### config.mk
export PLATFORM = asap7
export DESIGN_NAME = muldiv_stall
export DESIGN_NICKNAME = d
export VERILOG_FILES = /design/src/rtl/muldiv_stall.sv
export SDC_FILE = /design/constraint.sdc
export NUM_CORES = 1
export LEC_CHECK = 0
export BUFFER_PORTS_ARGS = -buffer_cell BUFx2_ASAP7_75t_R
export CORE_MARGIN = 1.5
export CORE_UTILIZATION = 35
export CORNER = BC
export DETAILED_ROUTE_END_ITERATION = 8
export GPL_TIMING_DRIVEN = 1
export PLACE_DENSITY = 0.51
export SLEW_MARGIN = 40
export SYNTH_ARGS = -nofsm -noshare
export SYNTH_HDL_FRONTEND = slang
export SYNTH_SLANG_ARGS = --single-unit
### constraint.sdc
# times in ps, capacitances in fF
create_clock -name clk -period 620 [get_ports clk]
set_input_delay 93 -clock clk [delete_from_list [all_inputs] [get_ports clk]]
set_output_delay 93 -clock clk [all_outputs]
set_load 1 [all_outputs]
### src/rtl/muldiv_stall.sv
// muldiv_stall: iterative HI/LO multiply/divide unit for the EX stage.
//   Runs MULT, MULTU, DIV and DIVU over N+1 cycles: N shift-add or restoring
//   iterations followed by one sign-fix/writeback cycle. MTHI/MTLO writes are
//   taken only while idle. stall freezes IF/ID and ID/EX whenever a HI/LO
//   access or a new op arrives while an op is still in flight.
//
// Ports
//   clk      in   rising-edge clock
//   rst_n    in   asynchronous active-low reset
//   start    in   issue op (re-held by the pipeline while stalled)
//   op       in   [1:0] 00 MULTU, 01 MULT, 10 DIVU, 11 DIV
//   a, b     in   [N-1:0] rs / rt operands
//   rd_hi    in   MFHI in EX
//   rd_lo    in   MFLO in EX
//   wr_hi    in   MTHI in EX
//   wr_lo    in   MTLO in EX
//   wdata    in   [N-1:0] MTHI/MTLO data
//   hi, lo   out  [N-1:0] HI/LO registers
//   busy     out  op in flight (registered)
//   done     out  one-cycle pulse once hi/lo hold the new result
//   stall    out  hold request to the pipeline registers
//
// state  | meaning
// IDLE   | waiting; accepts start or MTHI/MTLO writes
// RUN    | one multiply/divide iteration per clock, count 0..N-1
// FIX    | sign correction and hi/lo writeback, done pulse
module muldiv_stall #(
    parameter int N = 32
) (
    input  logic         clk,
    input  logic         rst_n,
    input  logic         start,
    input  logic [1:0]   op,
    input  logic [N-1:0] a,
    input  logic [N-1:0] b,
    input  logic         rd_hi,
    input  logic         rd_lo,
    input  logic         wr_hi,
    input  logic         wr_lo,
    input  logic [N-1:0] wdata,
    output logic [N-1:0] hi,
    output logic [N-1:0] lo,
    output logic         busy,
    output logic         done,
    output logic         stall
);

    localparam int CW = $clog2(N) + 1;

    localparam logic [1:0] S_IDLE = 2'd0;
    localparam logic [1:0] S_RUN  = 2'd1;
    localparam logic [1:0] S_FIX  = 2'd2;

    localparam logic [N-1:0]   ONE_N  = {{(N-1){1'b0}}, 1'b1};
    localparam logic [2*N-1:0] ONE_2N = {{(2*N-1){1'b0}}, 1'b1};

    logic [1:0]    state;
    logic [CW-1:0] count;
    logic          is_div;
    logic          neg_q;     // product / quotient must be negated
    logic          neg_r;     // remainder takes the dividend's sign
    logic          b_zero;
    logic [N-1:0]  mag_d;     // |multiplicand| or |divisor|
    logic [N-1:0]  acc_hi;    // product high half / partial remainder
    logic [N-1:0]  acc_lo;    // multiplier bits / dividend-then-quotient bits

    logic          a_neg;
    logic          b_neg;
    logic [N-1:0]  mag_a;
    logic [N-1:0]  mag_b;
    logic [N:0]    mul_sum;
    logic [N:0]    div_shift;
    logic          div_fits;
    logic [N-1:0]  div_diff;
    logic [2*N-1:0] prod;
    logic [2*N-1:0] prod_neg;
    logic [N-1:0]  quo_neg;
    logic [N-1:0]  rem_neg;

    assign a_neg = op[0] & a[N-1];
    assign b_neg = op[0] & b[N-1];
    assign mag_a = a_neg ? (~a + ONE_N) : a;
    assign mag_b = b_neg ? (~b + ONE_N) : b;

    // Shift-add: the carry out of the upper-half add shifts down into bit N-1.
    assign mul_sum = {1'b0, acc_hi} + (acc_lo[0] ? {1'b0, mag_d} : '0);

    // Restoring divide: the shifted remainder needs N+1 bits before the compare.
    assign div_shift = {acc_hi, acc_lo[N-1]};
    assign div_fits  = (div_shift >= {1'b0, mag_d});
    assign div_diff  = div_shift[N-1:0] - mag_d;

    assign prod     = {acc_hi, acc_lo};
    assign prod_neg = ~prod + ONE_2N;
    assign quo_neg  = ~acc_lo + ONE_N;
    assign rem_neg  = ~acc_hi + ONE_N;

    assign stall = busy & (start | rd_hi | rd_lo | wr_hi | wr_lo);

    always_ff @(posedge clk or negedge rst_n) begin
        if (!rst_n) begin
            state  <= S_IDLE;
            count  <= '0;
            is_div <= 1'b0;
            neg_q  <= 1'b0;
            neg_r  <= 1'b0;
            b_zero <= 1'b0;
            mag_d  <= '0;
            acc_hi <= '0;
            acc_lo <= '0;
            hi     <= '0;
            lo     <= '0;
            busy   <= 1'b0;
            done   <= 1'b0;
        end else begin
            done <= 1'b0;
            case (state)
                S_IDLE: begin
                    if (start) begin
                        is_div <= op[1];
                        neg_q  <= a_neg ^ b_neg;
                        neg_r  <= a_neg;
                        b_zero <= (b == '0);
                        mag_d  <= op[1] ? mag_b : mag_a;
                        acc_hi <= '0;
                        acc_lo <= op[1] ? mag_a : mag_b;
                        count  <= '0;
                        busy   <= 1'b1;
                        state  <= S_RUN;
                    end else begin
                        if (wr_hi) hi <= wdata;
                        if (wr_lo) lo <= wdata;
                    end
                end
                S_RUN: begin
                    if (is_div) begin
                        acc_hi <= div_fits ? div_diff : div_shift[N-1:0];
                        acc_lo <= {acc_lo[N-2:0], div_fits};
                    end else begin
                        acc_hi <= mul_sum[N:1];
                        acc_lo <= {mul_sum[0], acc_lo[N-1:1]};
                    end
                    count <= count + CW'(1);
                    if (count == CW'(N - 1)) state <= S_FIX;
                end
                S_FIX: begin
                    if (is_div) begin
                        // A zero divisor yields an all-ones quotient regardless of sign;
                        // the remainder path already reproduces the dividend.
                        lo <= b_zero ? '1 : (neg_q ? quo_neg : acc_lo);
                        hi <= neg_r ? rem_neg : acc_hi;
                    end else begin
                        {hi, lo} <= neg_q ? prod_neg : prod;
                    end
                    busy  <= 1'b0;
                    done  <= 1'b1;
                    state <= S_IDLE;
                end
                default: begin
                    busy  <= 1'b0;
                    state <= S_IDLE;
                end
            endcase
        end
    end

endmodule

==> run summary, run 1 <==
Status = finished clean
Reg clk slew, reported paths = 12 ps
First-pass GRT wire length = 12800 microns
Fill cells = 4180
Final Cycle Share = 75.6%
Core Util, Final = 38.3%
Wire length per cell = 3.24 microns
Final #Nets = 2612
CTS Hold Buffers Added = 0
Post-synthesis cell count = 2315
PD cells = 21300 nW/um^2
DRT M2 WL = 3730 microns
Die area = 996 sq um
M3 wire len = 4200 microns
Crit path launch type = register
Worst EP required = 666 ps
Core ar. = 808 sq um
CTS tree = done
Number of port buffers = 171
Setup crit start = acc_lo[0]$_DFFE_PN0P_
HPWL Detailed = 6930 microns
Arrival @ worst endpoint = 514 ps
DRT iter0 DRCs = 652
CP peak stage delay = 78 ps
Yosys top cell by area = DFFASRHQNx1
Hold Path Origin = b_zero$_DFFE_PN0P_
Register area = 66.0 sq um
Final setup margin = 151 ps
Number of remaining DRC errors = 0
Worst Setup Slack post-DPL = 172 ps
GP Congestion = 0.627
Mapped Area = 285 sq um
Unrepaired setup endpoints after global routing = false
Final hold viol count = 0
Final Skew = 12.0 ps
Post_cts resized = 0
Sum of buffers and inverters on the critical path = 2
Top layer in use = M7
Yosys reg bits = 174
Ys async rst share = 100%
Initial Utilization = 35.3%
DIE HEIGHT = 31.6 microns
Pins over their slew limit = 0
Hold WC Path Type = reg -> reg
Diode count = 0
Commonest cells post-synth = XNOR2x2 (221), NAND2x1 (198), INVx1 (177)
Final worst path period need = 469 ps
Max_slew headroom = 37.8%
Top post-synthesis cells by area = DFFASRHQNx1 (23%), XNOR2x2 (12%), NAND2x1 (6.1%)
Ys Warns = 1
M4 wire len = 887 microns
Crit end category = register
Maximum clock frequency = 2130 MHz
Placed cells = 2748
Synth cell types = 51
DIE WIDTH = 31.6 microns
Std cell rows = 105
Vias per inst = 8.38
# Max-Cap Violations = 0
Post-Route WL = 9000 microns
Worst-margin pin slew = 199 ps
Fin Setup TNS = 0 ps
Count leader, synth = XNOR2x2
Sequential fraction of the synthesis area = 23.1%
CP top delay family = buffers and inverters
Peak fanout along the critical path = 97
Max rail drop VDD = 5450 uV
Leakage = 189 nW
Total gr overflow = 0
Share of cells above drive strength 1 = 42.3%
TritonCTS Sinks = 174
Number of vias in the routed layout = 23.3k
# setup viols final = 0
Synth Area per Inst = 0.123 sq um
CP Cell Sequence = BUFx6f, INVx1, OA21x2, OR3x1, AO22x1, OR3x1, OA21x2, NAND3x1, AO221x1, XNOR2x2, AO221x1
Worst r2r src = acc_lo[0]$_DFFE_PN0P_
Max H-tree Level = 4
Yosys top cell area share = 23.1%
Routed Antenna Nets = 0
Clock Tree Root = BUFx8
Multi-input logic area = 197 sq um
Clock Path Buffers = 2
Total GRT Usage = 10.5%
CTS buffer count = 17
Worst path slowest cell = DFFASRHQNx1
Setup Crit Path Kind = reg -> reg
Ys flop type = DFFASRHQNx1
Final cell count without fillers = 2781
Synth-to-layout area growth = 8.53%
Post-CTS Setup Inserts = 0
Number of global-route vias before repair = 20.0k
IO Pins = 172
Largest net degree at the start of global routing = 98
Worst skew pair latency = 69 ps
Pre-antenna DRT Iters = 5
sequential cells by signal (all words and copies together) (netlist names):
signal  cells
b_zero      1
busy        1
mag_d      32
is_div      1
lo         32
neg_q       1
hi         32
state       2
acc_lo     32
acc_hi     32
neg_r       1
done        1
count       6
logic make-up (layout without fill, tap and decap cells):
logic type	after synthesis	count (layout)	share of synthesized area, %
buffers and inverters	370	400	7.85
other	1	174	0.0153
AOI/OAI and AO/OA	703	703	27.6
xor gates and xnor gates	266	266	15.0
DFF	174	174	23.1
adders and majority gates	38	38	1.80
and+or+nand+nor	763	763	24.6
layout by cell type (no fill, tap or decap), types with 5 or more instances in the layout:
cell / synthesis / layout
TIEHIx1: 1 / 174
AND5x1: 16 / 16
OR4x1: 35 / 35
OAI21x1: 22 / 22
BUFx2: 175 / 170
AO211x2: 5 / 5
AOI21x1: 95 / 95
AND3x1: 74 / 72
AO21x1: 176 / 175
NOR3x1: 5 / 5
AND2x2: 130 / 130
OA211x2: 147 / 147
AOI211x1: 6 / 6
MAJx2: 36 / 36
OA21x2: 153 / 153
DFFASRHQNx1: 174 / 174
NAND3x1: 6 / 6
OR3x1: 91 / 91
INVx1: 177 / 176
AO222x2: 10 / 10
XNOR2x1: 15 / 15
BUFx16f: 0 / 17
XNOR2x2: 221 / 221
NOR2x1: 73 / 73
BUFx3: 10 / 14
XOR2x2: 30 / 30
AO221x1: 25 / 25
OR5x1: 20 / 20
NAND2x1: 198 / 198
AND4x1: 32 / 32
AO32x1: 23 / 23
OA22x2: 11 / 11
AO22x1: 11 / 11
AND2x4: 6 / 6
OR2x2: 73 / 73
area by class of cell:
class | instances | area share [%]
inverters | 179 | 2.54
clock buffers | 17 | 1.71
repair buffers | 189 | 4.67
tie cells | 174 | 2.46
well taps | 263 | 2.48
flip-flops and latches | 174 | 21.3
multi-input cells | 1770 | 63.6
clock inverters | 15 | 1.23
path summary, 6_finish.rpt:
kind                       slack (ps)  depth (start not counted)                endpoint
max                               151                         11  acc_hi[29]$_DFFE_PN0P_
min                                45                          1      b_zero$_DFFE_PN0P_
max reg2reg                       151                         11  acc_hi[29]$_DFFE_PN0P_
min reg2reg                        45                          1      b_zero$_DFFE_PN0P_
max in group asynchronous         419                          3   acc_hi[7]$_DFFE_PN0P_
min in group asynchronous          48                          1      hi[25]$_DFFE_PN0P_
through the flow:
| step | power, mW | hold slack (ps) | instance area, sq um |
|---|---|---|---|
| after global placement | 6.04 | 44.2 | 300 |
| after CTS | 6.55 | 44.2 | 309 |
| final | 6.58 | 45.2 | 310 |
| after detailed placement | 6.03 | 44.0 | 300 |
| after floorplan | 5.42 | 36.6 | 293 |
| after global routing | 6.78 | 45.5 | 310 |
power by group:
part	total (mW)	internal [mW]	switching, mW
logic	4.77	2.68	2.09
clock network	0.509	0.273	0.236
registers	1.31	0.786	0.519
total	6.58	3.74	2.84
metal layers:
metal  vias up  GRT usage (%)
M1        8266              -
M2       13337           26.1
M3        1562           20.2
M4         145           3.03
M5           2           1.92
M6           2         0.0742
M7           -         0.0612
Note: power is estimated with default switching activity, not from simulation.
==> run 2, diff against run 1 <==
==> constraint.sdc (replaced) <==
# times in ps, capacitances in fF
create_clock -name clk -period 450 [get_ports clk]
set_input_delay 67.5 -clock clk [delete_from_list [all_inputs] [get_ports clk]]
set_output_delay 67.5 -clock clk [all_outputs]
set_load 1 [all_outputs]
==> run 2 against run 1 <==
Against the previous run:
- combinational power rose by 44%
- highest routed layer is now M5
- first-iteration DRC count is 6.1% lower
- cell count rose by 1.8%
- worst setup slack lost 97 ps
- largest power group unchanged
==> run summary, run 2 (same netlist as run 1, synthesis figures left out) <==
CTS tree = done
CP Cell Sequence = OR3x1, FAx1, INVx1, AO21x1, AO221x1, AO21x1, AO21x1, OR4x1, NAND3x1, AO221x1, XNOR2x2, AO221x1
Number of port buffers = 171
# Max-Cap Violations = 0
CTS buffer count = 17
Hold WC Path Type = in -> async
Core Util, Final = 39.0%
Number of global-route vias before repair = 20.0k
Final setup margin = 54.7 ps
Number of remaining DRC errors = 0
Final cell count without fillers = 2831
Max H-tree Level = 4
# setup viols final = 0
Std cell rows = 105
Unrepaired setup endpoints after global routing = false
IO Pins = 172
Peak fanout along the critical path = 9
Post-Route WL = 9100 microns
Worst Setup Slack post-DPL = 66.8 ps
CP peak stage delay = 68 ps
M4 wire len = 887 microns
GP Congestion = 0.602
CTS Hold Buffers Added = 0
Worst-margin pin slew = 194 ps
Crit path launch type = register
Most frequent cells in the layout = XNOR2x2 (221), NAND2x1 (198), INVx1 (176)
Routed Antenna Nets = 0
DIE WIDTH = 31.6 microns
Clock Tree Root = BUFx8
Arrival @ worst endpoint = 441 ps
Core ar. = 808 sq um
M3 wire len = 4240 microns
Vias per inst = 8.33
Post-CTS Setup Inserts = 0
Wire length per cell = 3.21 microns
Clock Path Buffers = 2
Synth-to-layout area growth = 10.5%
DIE HEIGHT = 31.6 microns
Fin Setup TNS = 0 ps
Placed cells = 2795
First-pass GRT wire length = 12900 microns
Max_slew headroom = 39.3%
TritonCTS Sinks = 174
Most common cell after layout, fill and taps aside = XNOR2x2
Fill cells = 4137
Maximum clock frequency = 2530 MHz
Final worst path period need = 395 ps
Pre-antenna DRT Iters = 4
Setup Crit Path Kind = reg -> reg
Total GRT Usage = 10.6%
Number of vias in the routed layout = 23.6k
HPWL Detailed = 7070 microns
Worst EP required = 495 ps
Initial Utilization = 35.3%
Worst skew pair latency = 70 ps
Worst path slowest cell = DFFASRHQNx1
Reg clk slew, reported paths = 13 ps
Largest net degree at the start of global routing = 80
Overall power = 9.19 mW
Pins over their slew limit = 0
Final Skew = 13.7 ps
Final #Nets = 2662
Share of cells above drive strength 1 = 43.4%
Post_cts resized = 0
DRT iter0 DRCs = 612
Status = finished clean
DRT M2 WL = 3810 microns
Diode count = 0
Die area = 996 sq um
Final Cycle Share = 87.9%
Total gr overflow = 0
Max rail drop VDD = 7000 uV
Final hold viol count = 0
Crit end category = register
PD cells = 29100 nW/um^2
Leakage = 194 nW
run 2: where the power goes:
part           switching [mW]  internal, mW  total [mW]
clock network           0.339         0.385       0.724
registers               0.506          1.08        1.59
logic                    3.10          3.78        6.88
run 2: area by class of cell:
class                   instances  area (sq um)  area share [%]
tie cells                     174          7.61            2.41
inverters                     179          7.87            2.50
well taps                     263          7.67            2.43
clock inverters                15          4.23            1.34
clock buffers                  17          5.31            1.68
multi-input cells            1770           197            62.5
flip-flops and latches        174          66.0            20.9
repair buffers                239          19.6            6.22
run 2: metrics by stage:
stage	hold slack (ps)	instance area [sq um]
after floorplan	36.6	293
after global placement	44.1	305
after detailed placement	44.5	305
after CTS	3.03	315
after global routing	2.07	315
final	4.57	315
run 2: per-layer routing:
metal	vias up	GRT usage [%]	part of all wire, %
M7	-	0	0
M6	0	0	0
M5	0	1.81	1.7
M4	127	2.87	9.7
M3	1577	20.3	47
M2	13525	26.8	42
M1	8363	-	-
run 2: worst paths after layout:
path | start | cells past startpoint | to | slack [ps]
max in group asynchronous | rst_n | 4 | lo[26]$_DFFE_PN0P_ | 293
worst min register to register | b_zero$_DFFE_PN0P_ | 1 | b_zero$_DFFE_PN0P_ | 45
worst max-delay path | acc_hi[0]$_DFFE_PN0P_ | 12 | acc_hi[29]$_DFFE_PN0P_ | 55
worst min-delay path | rst_n | 1 | acc_hi[18]$_DFFE_PN0P_ | 5
worst max register to register | acc_hi[0]$_DFFE_PN0P_ | 12 | acc_hi[29]$_DFFE_PN0P_ | 55
min in group clk | wdata[15] | 4 | lo[15]$_DFFE_PN0P_ | 27
run 2: critical path: cells and delay by family (launching register included):
family	cells	cell delay, ps
and+or+nand+nor	3	97
AOI/OAI and AO/OA	6	136
buffers and inverters	1	19
xor gates and xnor gates	1	21
adders and majority gates	1	29
DFF	1	68
